[config.mk]
export PLATFORM = asap7
export DESIGN_NAME = dht11_uart_report
export DESIGN_NICKNAME = d
export VERILOG_FILES = /design/src/rtl/dht11_pkg.sv /design/src/rtl/dht11_uart_report_uart.sv /design/src/rtl/dht11_uart_report.sv
export SDC_FILE = /design/constraint.sdc
export NUM_CORES = 1
export LEC_CHECK = 0
export BUFFER_PORTS_ARGS = -buffer_cell BUFx2_ASAP7_75t_R
export CAP_MARGIN = 20
export CORE_AREA = 1 1 12.8 13
export CORNER = WC
export CTS_CLUSTER_SIZE = 30
export DETAILED_ROUTE_END_ITERATION = 16
export DIE_AREA = 0 0 13.8 14
export GPL_TIMING_DRIVEN = 0
export REMOVE_ABC_BUFFERS = 1
export SETUP_SLACK_MARGIN = 15.0
export SYNTH_ARGS = -nofsm -noshare
export SYNTH_HDL_FRONTEND = slang
export SYNTH_SLANG_ARGS = --single-unit
[constraint.sdc]
# times in ps, capacitances in fF
create_clock -name clk -period 780 [get_ports clk]
set_input_delay 39 -clock clk [delete_from_list [all_inputs] [get_ports clk]]
set_output_delay 39 -clock clk [all_outputs]
set_load 0.5 [all_outputs]
[src/rtl/dht11_pkg.sv]
// Shared constants, state encodings and report formatting for the
// DHT11 UART report transmitter.
package dht11_pkg;

    localparam int FRAME_LEN = 13;

    localparam logic [7:0] CH_T      = 8'h54;
    localparam logic [7:0] CH_COLON  = 8'h3A;
    localparam logic [7:0] CH_C      = 8'h43;
    localparam logic [7:0] CH_SPACE  = 8'h20;
    localparam logic [7:0] CH_H      = 8'h48;
    localparam logic [7:0] CH_PCT    = 8'h25;
    localparam logic [7:0] CH_CR     = 8'h0D;
    localparam logic [7:0] CH_LF     = 8'h0A;
    localparam logic [7:0] CH_QMARK  = 8'h3F;
    localparam logic [7:0] CH_DIGIT0 = 8'h30;

    typedef enum logic [1:0] {
        TOP_IDLE,
        TOP_SEND,
        TOP_DONE
    } top_state_t;

    typedef enum logic [1:0] {
        TX_IDLE,
        TX_START,
        TX_DATA,
        TX_STOP
    } tx_state_t;

    typedef struct packed {
        logic [3:0] t_ten;
        logic [3:0] t_one;
        logic [3:0] h_ten;
        logic [3:0] h_one;
    } digits_t;

    function automatic logic [7:0] ascii_digit(input logic [3:0] d);
        return (d <= 4'd9) ? (CH_DIGIT0 + {4'h0, d}) : CH_QMARK;
    endfunction

    // Byte idx of the report "T:ttC H:hh%\r\n"
    function automatic logic [7:0] report_byte(input logic [3:0] idx,
                                               input digits_t    dg);
        logic [7:0] b;
        b = 8'h00;
        case (idx)
            4'd0:    b = CH_T;
            4'd1:    b = CH_COLON;
            4'd2:    b = ascii_digit(dg.t_ten);
            4'd3:    b = ascii_digit(dg.t_one);
            4'd4:    b = CH_C;
            4'd5:    b = CH_SPACE;
            4'd6:    b = CH_H;
            4'd7:    b = CH_COLON;
            4'd8:    b = ascii_digit(dg.h_ten);
            4'd9:    b = ascii_digit(dg.h_one);
            4'd10:   b = CH_PCT;
            4'd11:   b = CH_CR;
            4'd12:   b = CH_LF;
            default: b = 8'h00;
        endcase
        return b;
    endfunction

endpackage

[src/rtl/dht11_uart_report_uart.sv]
// 8N1 transmitter with baud divider; a byte offered on start during the
// last stop-bit cycle is chained with no idle gap.
module uart_tx_core
    import dht11_pkg::*;
#(
    parameter int DIV = 10
) (
    input  logic       clk,
    input  logic       rst_n,
    input  logic       start,
    input  logic [7:0] data,
    output logic       TxD,
    output logic       busy,
    output logic       done
);

    localparam int CW = (DIV > 2) ? $clog2(DIV) : 1;

    tx_state_t     state_q, state_d;
    logic [CW-1:0] cnt_q, cnt_d;
    logic [2:0]    bit_q, bit_d;
    logic [7:0]    sh_q, sh_d;
    logic          txd_q, txd_d;
    logic          busy_q;
    logic          bit_end;

    assign bit_end = (cnt_q == CW'(DIV - 1));
    assign done    = (state_q == TX_STOP) && bit_end;
    assign TxD     = txd_q;
    assign busy    = busy_q;

    always_ff @(posedge clk or negedge rst_n) begin
        if (!rst_n) begin
            state_q <= TX_IDLE;
            cnt_q   <= '0;
            bit_q   <= '0;
            sh_q    <= '0;
            txd_q   <= 1'b1;
            busy_q  <= 1'b0;
        end else begin
            state_q <= state_d;
            cnt_q   <= cnt_d;
            bit_q   <= bit_d;
            sh_q    <= sh_d;
            txd_q   <= txd_d;
            busy_q  <= (state_d != TX_IDLE);
        end
    end

    always_comb begin
        state_d = state_q;
        cnt_d   = cnt_q;
        bit_d   = bit_q;
        sh_d    = sh_q;
        txd_d   = txd_q;
        if (state_q != TX_IDLE) begin
            cnt_d = bit_end ? '0 : cnt_q + CW'(1);
        end
        case (state_q)
            TX_IDLE: begin
                if (start) begin
                    state_d = TX_START;
                    sh_d    = data;
                    txd_d   = 1'b0;
                    cnt_d   = '0;
                end
            end
            TX_START: begin
                if (bit_end) begin
                    state_d = TX_DATA;
                    txd_d   = sh_q[0];
                    bit_d   = '0;
                end
            end
            TX_DATA: begin
                if (bit_end) begin
                    if (bit_q == 3'd7) begin
                        state_d = TX_STOP;
                        txd_d   = 1'b1;
                    end else begin
                        bit_d = bit_q + 3'd1;
                        sh_d  = sh_q >> 1;
                        txd_d = sh_q[1];
                    end
                end
            end
            TX_STOP: begin
                if (bit_end) begin
                    if (start) begin
                        state_d = TX_START;
                        sh_d    = data;
                        txd_d   = 1'b0;
                    end else begin
                        state_d = TX_IDLE;
                    end
                end
            end
            default: state_d = TX_IDLE;
        endcase
    end

endmodule

[src/rtl/dht11_uart_report.sv]
// Latches DHT11 BCD digits on a strobe and transmits the 13-byte ASCII
// report "T:ttC H:hh%\r\n" over an 8N1 UART.
module dht11_uart_report
    import dht11_pkg::*;
#(
    parameter int CLK_FREQ = 50_000_000,
    parameter int BAUD     = 9600
) (
    input  logic       clk,
    input  logic       rst_n,
    input  logic       data_rdy,
    input  logic [3:0] temperature_ten,
    input  logic [3:0] temperature_one,
    input  logic [3:0] humidity_ten,
    input  logic [3:0] humidity_one,
    output logic       TxD,
    output logic       busy,
    output logic       frame_done,
    output logic [7:0] drop_cnt
);

    localparam int DIV = (CLK_FREQ + BAUD / 2) / BAUD;

    top_state_t state_q, state_d;
    logic [3:0] idx_q, idx_d;
    logic [3:0] sel;
    digits_t    dig_q;
    logic [7:0] drop_q;
    logic       accept;
    logic       core_start;
    logic [7:0] core_data;
    logic       core_busy;
    logic       core_done;

    // IDLE and DONE both accept; DONE already shows busy low
    assign accept = data_rdy &&
                    (state_q == TOP_IDLE || state_q == TOP_DONE);

    assign frame_done = (state_q == TOP_DONE);
    assign busy       = core_busy;
    assign drop_cnt   = drop_q;
    assign core_data  = report_byte(sel, dig_q);

    always_ff @(posedge clk or negedge rst_n) begin
        if (!rst_n) begin
            state_q <= TOP_IDLE;
            idx_q   <= '0;
            dig_q   <= '0;
            drop_q  <= '0;
        end else begin
            state_q <= state_d;
            idx_q   <= idx_d;
            if (accept) begin
                dig_q <= '{t_ten: temperature_ten,
                           t_one: temperature_one,
                           h_ten: humidity_ten,
                           h_one: humidity_one};
            end
            if (data_rdy && !accept && drop_q != 8'hFF) begin
                drop_q <= drop_q + 8'd1;
            end
        end
    end

    always_comb begin
        state_d    = state_q;
        idx_d      = idx_q;
        core_start = 1'b0;
        sel        = idx_q;
        case (state_q)
            TOP_IDLE: begin
                if (accept) begin
                    state_d = TOP_SEND;
                    idx_d   = '0;
                end
            end
            TOP_SEND: begin
                if (!core_busy) begin
                    core_start = 1'b1;
                end else if (core_done) begin
                    if (idx_q == 4'(FRAME_LEN - 1)) begin
                        state_d = TOP_DONE;
                    end else begin
                        // chain next byte into the final stop-bit cycle
                        core_start = 1'b1;
                        sel        = idx_q + 4'd1;
                        idx_d      = idx_q + 4'd1;
                    end
                end
            end
            TOP_DONE: begin
                state_d = accept ? TOP_SEND : TOP_IDLE;
                idx_d   = '0;
            end
            default: state_d = TOP_IDLE;
        endcase
    end

    uart_tx_core #(
        .DIV(DIV)
    ) u_tx (
        .clk  (clk),
        .rst_n(rst_n),
        .start(core_start),
        .data (core_data),
        .TxD  (TxD),
        .busy (core_busy),
        .done (core_done)
    );

endmodule

==> results of run 1 <==
sequential cells by signal (all words and copies together), names as in the netlist, 2 cells and up:
| register | cells |
|---|---|
| drop_cnt | 8 |
| dig_q | 16 |
| u_tx.sh_q | 7 |
| idx_q | 4 |
| state_q | 2 |
| u_tx.bit_q | 3 |
| u_tx.cnt_q | 13 |
| u_tx.state_q | 2 |
synth_stat cells, drive strengths merged (2+ instances only):
| master | n |
|---|---|
| NAND2 | 24 |
| NOR2 | 25 |
| AOI21 | 6 |
| AO221 | 3 |
| INV | 40 |
| AO21 | 42 |
| AND5 | 4 |
| OA211 | 7 |
| OA21 | 15 |
| AND4 | 6 |
| DFFASRHQN | 57 |
| AO31 | 2 |
| BUF | 19 |
| XNOR2 | 13 |
| AND2 | 22 |
| OR3 | 25 |
| OAI21 | 20 |
| OR4 | 10 |
| AO32 | 4 |
| NAND3 | 2 |
| OR2 | 11 |
| OR5 | 10 |
| AND3 | 21 |
repair_timing:
| item | CTS | global route |
|---|---|---|
| hold endpoints to repair | 50 | 14 |
| setup buffers | 0 | 0 |
| hold buffers | 21 | 14 |
cells by family (layout without fill, tap and decap cells):
logic type,count (synthesis),in the layout,synth area share (%)
compound gates,106,106,21.54
xor+xnor,14,14,4.158
buf+inv,59,122,6.344
flops,57,57,40.01
other cells,1,57,0.08099
simple gates,161,161,27.86
power groups by stage:
stage          logic (mW)  registers (mW)  clock network [mW]
4_1_cts            0.0757           0.111              0.0635
3_5_place_dp       0.0741           0.112                   0
3_3_place_gp       0.0725           0.112                   0
5_1_grt            0.0808           0.113              0.0661
2_1_floorplan      0.0607           0.108                   0
6_report           0.0765           0.111              0.0625
path summary, 6_finish.rpt:
| check | end | slack, ps | startpoint |
|---|---|---|---|
| min | drop_cnt[0] | 8 | data_rdy |
| max | u_tx.sh_q[1] | 89 | u_tx.state_q[1] |
| max in group asynchronous | u_tx.TxD | 718 | rst_n |
| min reg2reg | u_tx.sh_q[4] | 87 | u_tx.sh_q[4] |
| max reg2reg | u_tx.sh_q[1] | 89 | u_tx.state_q[1] |
| min in group asynchronous | u_tx.cnt_q[10] | 14 | rst_n |
routing by layer:
metal	part of all wire (%)	routed length (um)	up-vias	track usage [%]
M2	40	422	2233	16.06
M6	0	0	0	0
M7	0	0	-	0
M5	1.9	20	0	1.981
M3	49	513	202	12.83
M1	-	-	1570	-
M4	8.4	88	28	1.972
worst max-delay path, stage by stage (launching register included):
cell,delay (ps)
DFFASRHQNx1,160
OR3x1,82
OR2x2,47
NOR3x1,59
AND3x1,82
XNOR2x2,81
AND4x1,33
OR5x2,83
OA211x2,51
area by class of cell:
| type | count | area (um^2) |
|---|---|---|
| Sequential cell | 57 | 21.61 |
| Clock inverter | 2 | 0.1604 |
| Timing Repair Buffer | 66 | 5.205 |
| Tie cell | 57 | 2.493 |
| Fill cell | 758 | 75.23 |
| Multi-Input combinational cell | 281 | 28.93 |
| Tap cell | 88 | 2.566 |
| Clock buffer | 14 | 1.910 |
| Inverter | 40 | 1.750 |
==> impl_metrics.env, run 1 <==
export IMPL_status="complete, no violations"
export IMPL_placementRows=44
export IMPL_grt_max_degree=34
export IMPL_slew_headroom_pct=28.48
export IMPL_hold_viol_final=0
export IMPL_grt_overflow=0
export IMPL_fin_ws_ps=88.73
export IMPL_yosysUniqueCellTypes=38
export IMPL_hold_path_depth=3
export IMPL_synthFlopType="DFFASRHQNx1"
export IMPL_finalCriticalPeriod_ps=691.3
export IMPL_dp_hpwl_um=754
export IMPL_gp_congestion=0.5536
export IMPL_synth_area_um2=54.00
export IMPL_drv_cap=0
export IMPL_placed_cells=554
export IMPL_p_leak_nw=674.3
export IMPL_floorplan_initialDensity_pct=38.62
export IMPL_final_cells=605
export IMPL_grt_pass1_vias=3650
export IMPL_die_h_um=14
export IMPL_p_total_uw=250.1
export IMPL_postRouteAntennaNets=0
export IMPL_end_kind="flop"
export IMPL_tightest_slew_ps=228.9
export IMPL_avgViaCountPerCell=6.666
export IMPL_drc=0
export IMPL_cts_tree="built"
export IMPL_p_switching_uw=82.19
export IMPL_cp_required_ps=862
export IMPL_clk_latency_ps=90
export IMPL_ys_seq_area_share_pct=40.01
export IMPL_reg2regPathDepth=8
export IMPL_switching_share_pct=32.86
export IMPL_clock_skew_ps=5.326
export IMPL_die_width_um=13.80
export IMPL_synthCells=398
export IMPL_rsz0062_at_grt="no"
export IMPL_drive_above_1_share_pct=31.33
export IMPL_combinationalPowerShare_pct=30.6
export IMPL_drt_pass1_iter_count=4
export IMPL_grt_first_pass_wirelength_mm=1.704
export IMPL_yosysWarnings=1
export IMPL_drt_iter0_drc=78
export IMPL_core_area_um2=139.9
export IMPL_mostFrequentLayoutCell="BUFx2"
export IMPL_crit_arrival_ps=773
export IMPL_dpl_instance_area_um2=60.00
export IMPL_port_buffers=29
export IMPL_power_internal_uw=167.3
export IMPL_syn_to_final_growth_pct=19.66
export IMPL_cts_buffer_depth=2
export IMPL_layout_nets=531
export IMPL_grt_usage_pct=6.713
export IMPL_worstSetupPathType="flop to flop"
export IMPL_cts_max_level=3
export IMPL_synth_top_cell_area_share_pct=40.01
export IMPL_vias=4033
export IMPL_crit_fanout=13
export IMPL_finalWirelength_mm=1.045
export IMPL_ios=30
export IMPL_power_density_nw_per_um2=3871
export IMPL_whs_ps=8.071
export IMPL_synth_area_top_cells="DFFASRHQNx1 40%, AO21x1 6.5%, OAI21x1 4.3%, NOR2x1 4.0%, OR3x1 4.0%"
export IMPL_tns_ps=0
export IMPL_async_flop_share_pct=100.0
export IMPL_slew_violations=0
export IMPL_path_clk_slew_ps=31
export IMPL_dieArea_um2=193.2
export IMPL_cts_resized=0
export IMPL_final_util_pct=46.21
export IMPL_diodes=0
export IMPL_place_ws_ps=97.06
export IMPL_hp_class="input pin to flop"
export IMPL_wl_per_cell_um=1.727
export IMPL_startpoint_type="flop"
export IMPL_final_cell_mix="63 x BUFx2, 57 x DFFASRHQNx1, 57 x TIEHIx1, 40 x INVx1, 40 x AO21x1"
export IMPL_pwr_share_seq_pct=44.4
export IMPL_yosys_area_top_type="DFFASRHQNx1"
export IMPL_avgSynthCellArea_um2=0.1357
export IMPL_cts_root_buffer="BUFx4"
export IMPL_fin_area_um2=64.62
export IMPL_synth_seq_cells=57
export IMPL_pwr_share_clk_pct=25.0
export IMPL_max_freq_mhz=1447
export IMPL_post_route_period_util_pct=88.62
export IMPL_clock_sinks=57
export IMPL_setup_viol=0
export IMPL_vdd_drop_max_mv=1.043
export IMPL_cts_buffers_inserted=9
Power figures use the tool's default switching activity.
==> run 2, diff against run 1 <==
- CORE_AREA: 1 1 12.8 13 -> 1 1 12.9 13.1
- DIE_AREA: 0 0 13.8 14 -> 0 0 13.9 14.1
- RECOVER_POWER: unset -> 50
- SYNTH_HIERARCHICAL: unset -> 1
- SYNTH_MINIMUM_KEEP_SIZE: unset -> 0
==> run 2 against run 1 <==
Routed wire length down 0.19%. Core utilization up 1.0 points. Combinational power up 12%. Sequential cell count up 1. Area after synthesis up 2.1%. Global-route usage up 0.15 points. Sequential power about the same. Power down 1.8%. Maximum frequency down 7.2%. Register-to-register slack worse by 54 ps. Worst hold slack worse by 2.8 ps. Cell count up 6.0%.
==> impl_metrics.env, run 2 <==
export IMPL_status="complete, no violations"
export IMPL_synthTopCellsByCount="58 x DFFASRHQNx1, 51 x AO21x1, 39 x INVx1"
export IMPL_cts_buffer_depth=2
export IMPL_diodes=0
export IMPL_cts_buffers_inserted=9
export IMPL_port_buffers=29
export IMPL_core_area_um2=140.5
export IMPL_worstSetupPathType="flop to flop"
export IMPL_cp_required_ps=864
export IMPL_synthFlopType="DFFASRHQNx1"
export IMPL_wl_per_cell_um=1.627
export IMPL_path_clk_slew_ps=31
export IMPL_reg2reg_from="u_tx/cnt_q[1]"
export IMPL_p_leak_nw=708.7
export IMPL_grt_max_degree=34
export IMPL_crit_fanout=10
export IMPL_postRouteAntennaNets=0
export IMPL_reg2regPathDepth=12
export IMPL_floorplan_initialDensity_pct=39.23
export IMPL_top_regs="dig_q: 16 flops, u_tx/cnt_q: 13 flops"
export IMPL_gp_congestion=0.5317
export IMPL_slew_headroom_pct=29.68
export IMPL_end_kind="flop"
export IMPL_synth_area_um2=55.11
export IMPL_place_ws_ps=4.310
export IMPL_yosysWarnings=33
export IMPL_dp_hpwl_um=747.7
export IMPL_setup_viol=0
export IMPL_avgSynthCellArea_um2=0.1325
export IMPL_worst_path_buf_inv=0
export IMPL_grt_usage_pct=6.866
export IMPL_hp_class="input pin to async pin"
export IMPL_synth_area_top_cells="DFFASRHQNx1 40%, AO21x1 8.1%, NOR2x1 5.2%, AND2x2 4.4%, NAND2x1 3.8%"
export IMPL_cts_max_level=3
export IMPL_final_cell_mix="83 x BUFx2, 58 x DFFASRHQNx1, 58 x TIEHIx1, 51 x AO21x1, 39 x INVx1"
export IMPL_fin_ws_ps=34.99
export IMPL_drt_pass1_iter_count=4
export IMPL_crit_path_top_delay_cell="DFFASRHQNx1"
export IMPL_crit_arrival_ps=829
export IMPL_vias=4132
export IMPL_critical_path_max_stage_delay_ps=115
export IMPL_clock_skew_ps=5.677
export IMPL_r2r_slack_ps=35
export IMPL_drive_above_1_share_pct=32.19
export IMPL_tightest_slew_ps=225.0
export IMPL_synth_seq_cells=58
export IMPL_grt_first_pass_wirelength_mm=1.741
export IMPL_startpoint_type="flop"
export IMPL_syn_to_final_growth_pct=20.34
export IMPL_drt_iter0_drc=106
export IMPL_drc=0
export IMPL_finalWirelength_mm=1.043
export IMPL_dieArea_um2=196.0
export IMPL_r2r_end="u_tx/sh_q[1]"
export IMPL_yosys_area_top_type="DFFASRHQNx1"
export IMPL_hold_viol_final=0
export IMPL_cts_root_buffer="BUFx4"
export IMPL_final_util_pct=47.21
export IMPL_yosysUniqueCellTypes=35
export IMPL_power_density_nw_per_um2=3703
export IMPL_mostFrequentLayoutCell="BUFx2"
export IMPL_largest_register="dig_q"
export IMPL_die_width_um=13.90
export IMPL_synthCells=416
export IMPL_yosysMostFrequentCell="DFFASRHQNx1"
export IMPL_die_h_um=14.10
export IMPL_cts_tree="built"
export IMPL_vdd_drop_max_mv=0.8621
export IMPL_drv_cap=0
export IMPL_grt_overflow=0
export IMPL_placementRows=44
export IMPL_ios=30
export IMPL_path_delay_family="simple AND/OR/NAND/NOR gates"
export IMPL_clock_sinks=58
export IMPL_largest_reg_flops=16
export IMPL_nFillCells=787
export IMPL_rsz0062_at_grt="no"
export IMPL_post_route_period_util_pct=95.51
export IMPL_tns_ps=0
export IMPL_max_freq_mhz=1342
export IMPL_finalCriticalPeriod_ps=745.0
export IMPL_slew_violations=0
export IMPL_avgViaCountPerCell=6.446
export IMPL_ys_seq_area_share_pct=39.89
export IMPL_layout_nets=567
export IMPL_clk_latency_ps=91
export IMPL_cp_cell_sequence="NOR3x1 -> AND5x1 -> AND3x1 -> AND2x2 -> AND3x2 -> XNOR2x2 -> AND5x1 -> OR5x1 -> OR3x1 -> AND2x2 -> AO221x1 -> OA21x2"
export IMPL_async_flop_share_pct=100.0
export IMPL_grt_pass1_vias=3771
export IMPL_synth_top_cell_area_share_pct=39.89
==> run 2: cell types whose count changed after synthesis, moves of 2 or more <==
cell / previous run / this run
XNOR2x2: 13 / 11
OR5x2: 2 / 0
NOR2x1: 25 / 33
OR4x1: 9 / 11
AO32x1: 4 / 1
OR5x1: 8 / 10
AO21x1: 40 / 51
AND2x2: 22 / 28
AND3x1: 21 / 23
OA21x2: 15 / 18
AO31x2: 2 / 0
OAI21x1: 20 / 13
AO221x1: 3 / 6
OR3x1: 25 / 21
==> run 2: cell families (layout without fill, tap and decap cells) <==
logic type | count (synthesis) | count (layout) | synth area share [%]
AOI/OAI and AO/OA | 109 | 109 | 20.37
xor gates and xnor gates | 13 | 13 | 3.810
buffers and inverters | 57 | 138 | 5.899
DFF | 58 | 58 | 39.89
other | 3 | 59 | 0.2381
and+or+nand+nor | 176 | 176 | 29.79
==> run 2: metal layers <==
| metal | up-vias | GRT usage, % | routed length [um] |
|---|---|---|---|
| M5 | 0 | 2.893 | 33 |
| M7 | - | 0 | 0 |
| M2 | 2282 | 16.05 | 437 |
| M3 | 172 | 12.91 | 500 |
| M6 | 0 | 0 | 0 |
| M4 | 24 | 1.862 | 71 |
| M1 | 1654 | - | - |
==> run 2: area by class of cell <==
| class | count | area (um^2) | share of cell area (%) |
|---|---|---|---|
| Tap cell | 88 | 2.566 | 3.869 |
| Sequential cell | 58 | 21.99 | 33.15 |
| Clock buffer | 12 | 1.371 | 2.066 |
| Clock inverter | 4 | 0.2916 | 0.4397 |
| Tie cell | 59 | 2.581 | 3.891 |
| Timing Repair Buffer | 83 | 6.065 | 9.145 |
| Inverter | 39 | 1.706 | 2.572 |
| Multi-Input combinational cell | 298 | 29.76 | 44.87 |
==> run 2: what timing repair did <==
item	4_1_cts	5_1_grt
setup buffers	0	18
hold buffers	30	4
gates resized for setup	1	0
hold endpoints to repair	74	4
setup endpoints to repair	2	2
==> run 2: worst register-to-register path, delay by kind of cell (launching register included) <==
family	cells	stage delay, ps
AND/OR/NAND/NOR	9	472
AO/OA/AOI/OAI	2	75
flip-flops	1	115
XOR/XNOR	1	76
==> run 2: how the worst max path moves through the flow <==
stage	startpoint	to	slack, ps	cells past startpoint
after floorplan	u_tx/cnt_q[1]	u_tx/sh_q[1]	64	12
after global placement	u_tx/cnt_q[1]	u_tx/sh_q[1]	6	12
after CTS	u_tx/cnt_q[8]	u_tx/sh_q[1]	22	12
after detailed placement	u_tx/cnt_q[1]	u_tx/sh_q[1]	4	12
final	u_tx/cnt_q[1]	u_tx/sh_q[1]	35	12
after global routing	u_tx/cnt_q[10]	u_tx/sh_q[1]	15	12
==> run 2: power by group <==
| group | total, mW | switching (mW) | internal (mW) |
|---|---|---|---|
| clock | 0.0525 | 0.0261 | 0.0263 |
| combinational | 0.0855 | 0.0363 | 0.0487 |
| sequential | 0.108 | 0.0208 | 0.0866 |
| total | 0.246 | 0.0832 | 0.162 |
==> run 2: metrics by stage <==
step	total power [mW]	area [um^2]	hold slack, ps	instances
2_1_floorplan	0.1713	56.02	-3.842	454
3_3_place_gp	0.1863	60.70	75.19	571
3_5_place_dp	0.1882	61.35	36.31	573
4_1_cts	0.2425	65.22	0.1663	619
5_1_grt	0.2557	66.32	0.6597	641
6_report	0.2456	66.32	5.293	641
==> run 3, diff against run 2 <==
- MAX_ROUTING_LAYER: unset -> M5
==> run 3 against run 2 <==
Clock power barely moved. Worst hold slack improved by 0.30 ps. Critical path depth did not move. Power fell by 0.10%. Register-to-register slack barely moved. Cell count did not move. Combinational power barely moved. Core utilization did not move. Sequential cell count did not move. First-iteration DRC count fell by 5.7%. Non-clock buffer count did not move. Worst setup slack improved by 0.76 ps. Highest routed layer unchanged.
==> impl_metrics.env, run 3 (synthesis results as in run 2) <==
export IMPL_status="complete, no violations"
export IMPL_grt_first_pass_wirelength_mm=1.742
export IMPL_crit_fanout=10
export IMPL_drv_cap=0
export IMPL_mostFrequentLayoutCell="BUFx2"
export IMPL_cts_buffer_depth=2
export IMPL_slew_headroom_pct=29.42
export IMPL_die_h_um=14.10
export IMPL_grt_usage_pct=8.940
export IMPL_postRouteAntennaNets=0
export IMPL_reg2reg_from="u_tx/cnt_q[10]"
export IMPL_power_internal_uw=161.7
export IMPL_cts_tree="built"
export IMPL_pwr_share_seq_pct=43.8
export IMPL_hold_viol_final=0
export IMPL_finalCriticalPeriod_ps=744.3
export IMPL_vias=4135
export IMPL_endpoint="u_tx/sh_q[1]"
export IMPL_clock_sinks=58
export IMPL_largest_reg_flops=16
export IMPL_p_leak_nw=708.7
export IMPL_slew_violations=0
export IMPL_setup_viol=0
export IMPL_tns_ps=0
export IMPL_finalWirelength_mm=1.041
export IMPL_grt_max_degree=34
export IMPL_hp_class="input pin to async pin"
export IMPL_end_kind="flop"
export IMPL_p_switching_uw=82.98
export IMPL_switching_share_pct=33.82
export IMPL_die_width_um=13.90
export IMPL_r2r_end="u_tx/sh_q[1]"
export IMPL_drt_iter0_drc=100
export IMPL_drive_above_1_share_pct=32.19
export IMPL_pwr_share_clk_pct=21.3
export IMPL_cts_buffers_inserted=9
export IMPL_cp_required_ps=864
export IMPL_layout_nets=567
export IMPL_dieArea_um2=196.0
export IMPL_largest_register="dig_q"
export IMPL_dp_hpwl_um=747.7
export IMPL_vdd_drop_max_mv=0.8664
export IMPL_gp_congestion=0.5897
export IMPL_grt_overflow=0
export IMPL_syn_to_final_growth_pct=20.34
export IMPL_clk_latency_ps=90
export IMPL_drc=0
export IMPL_tightest_slew_ps=225.8
export IMPL_core_area_um2=140.5
export IMPL_combinationalPowerShare_pct=34.8
export IMPL_startpoint_type="flop"
export IMPL_ios=30
export IMPL_port_buffers=29
export IMPL_p_total_uw=245.4
export IMPL_crit_arrival_ps=828
export IMPL_cts_root_buffer="BUFx4"
export IMPL_worstSetupPathType="flop to flop"
export IMPL_wl_per_cell_um=1.624
export IMPL_rsz0062_at_grt="no"
export IMPL_post_route_period_util_pct=95.42
export IMPL_reg2regPathDepth=12
export IMPL_final_cell_mix="83 x BUFx2, 58 x DFFASRHQNx1, 58 x TIEHIx1, 51 x AO21x1, 39 x INVx1"
export IMPL_max_freq_mhz=1344
export IMPL_grt_pass1_vias=3759
export IMPL_drt_pass1_iter_count=4
export IMPL_cts_max_level=3
export IMPL_floorplan_initialDensity_pct=39.23
export IMPL_critPathLaunch="u_tx/cnt_q[10]"
export IMPL_placementRows=44
export IMPL_diodes=0
export IMPL_r2r_slack_ps=36
export IMPL_power_density_nw_per_um2=3699
export IMPL_path_clk_slew_ps=32
export IMPL_avgViaCountPerCell=6.451
export IMPL_clock_skew_ps=5.952
export IMPL_top_regs="dig_q: 16 flops, u_tx/cnt_q: 13 flops"
## run 3: cell counts in the layout (fill, tap and decap cells not counted)
No cell type changed its count.
## run 3: cell type report
class                      instances  area, um^2
inverter                          39       1.706
timing repair buffer              83       6.065
tie                               59       2.581
multi-input combinational        298       29.76
clock buffer                      12       1.371
sequential                        58       21.99
fill                             785       74.17
tap                               88       2.566
clock inverter                     4      0.2916
## run 3: worst max-delay path, stage by stage (launching register included)
cell,delay (ps)
DFFASRHQNx1,126
INVx1,25
AND5x1,75
AND3x1,56
AND2x2,48
AND3x2,70
XNOR2x2,74
AND5x1,42
OR5x1,61
OR3x1,50
AND2x2,34
AO221x1,47
OA21x2,28
## run 3: timing repair
item	4_1_cts	5_1_grt
gates resized for setup	1	0
hold buffers	30	4
hold endpoints to repair	74	4
setup buffers	0	18
endpoints found under the setup margin	2	2
## run 3: layer usage
layer / part of all wire [%] / up-vias / wire (um) / global-route usage (%)
M3: 47 / 188 / 494 / 12.93
M1: - / 1655 / - / -
M4: 6.5 / 23 / 68 / 1.599
M6: 0 / 0 / 0 / -
M7: 0 / - / 0 / -
M5: 2.9 / 0 / 30 / 2.829
M2: 43 / 2269 / 448 / 16.33
## run 3: per-stage QoR
| stage | hold WS (ps) | instances | cell area [um^2] | util (%) | setup slack (ps) |
|---|---|---|---|---|---|
| 3_3_place_gp | 75.20 | 571 | 60.70 | 43.20 | 5.971 |
| 4_1_cts | 0.1419 | 619 | 65.22 | 46.42 | 22.00 |
| 2_1_floorplan | -3.842 | 454 | 56.02 | - | 64.10 |
| 3_5_place_dp | 36.32 | 573 | 61.35 | 43.67 | 4.251 |
| 6_report | 5.597 | 641 | 66.32 | 47.21 | 35.75 |
| 5_1_grt | 0.6491 | 641 | 66.32 | 47.21 | 15.06 |
## run 3: worst min path at each step
stage / startpoint / end / slack (ps) / cells past startpoint
2_1_floorplan: rst_n / u_tx/TxD / -4 / 0
3_3_place_gp: humidity_ten[1] / dig_q[5] / 75 / 2
4_1_cts: temperature_one[2] / dig_q[10] / 0.1 / 3
6_report: rst_n / u_tx/cnt_q[4] / 6 / 4
5_1_grt: rst_n / u_tx/cnt_q[2] / 0.6 / 4
3_5_place_dp: rst_n / u_tx/cnt_q[2] / 36 / 1
## run 3: power groups by stage
stage / Sequential (mW) / Combinational, mW / Clock (mW)
2_1_floorplan: 0.108 / 0.0630 / 0
3_3_place_gp: 0.111 / 0.0751 / 0
3_5_place_dp: 0.111 / 0.0770 / 0
4_1_cts: 0.110 / 0.0790 / 0.0534
5_1_grt: 0.109 / 0.0907 / 0.0558
6_report: 0.108 / 0.0855 / 0.0524
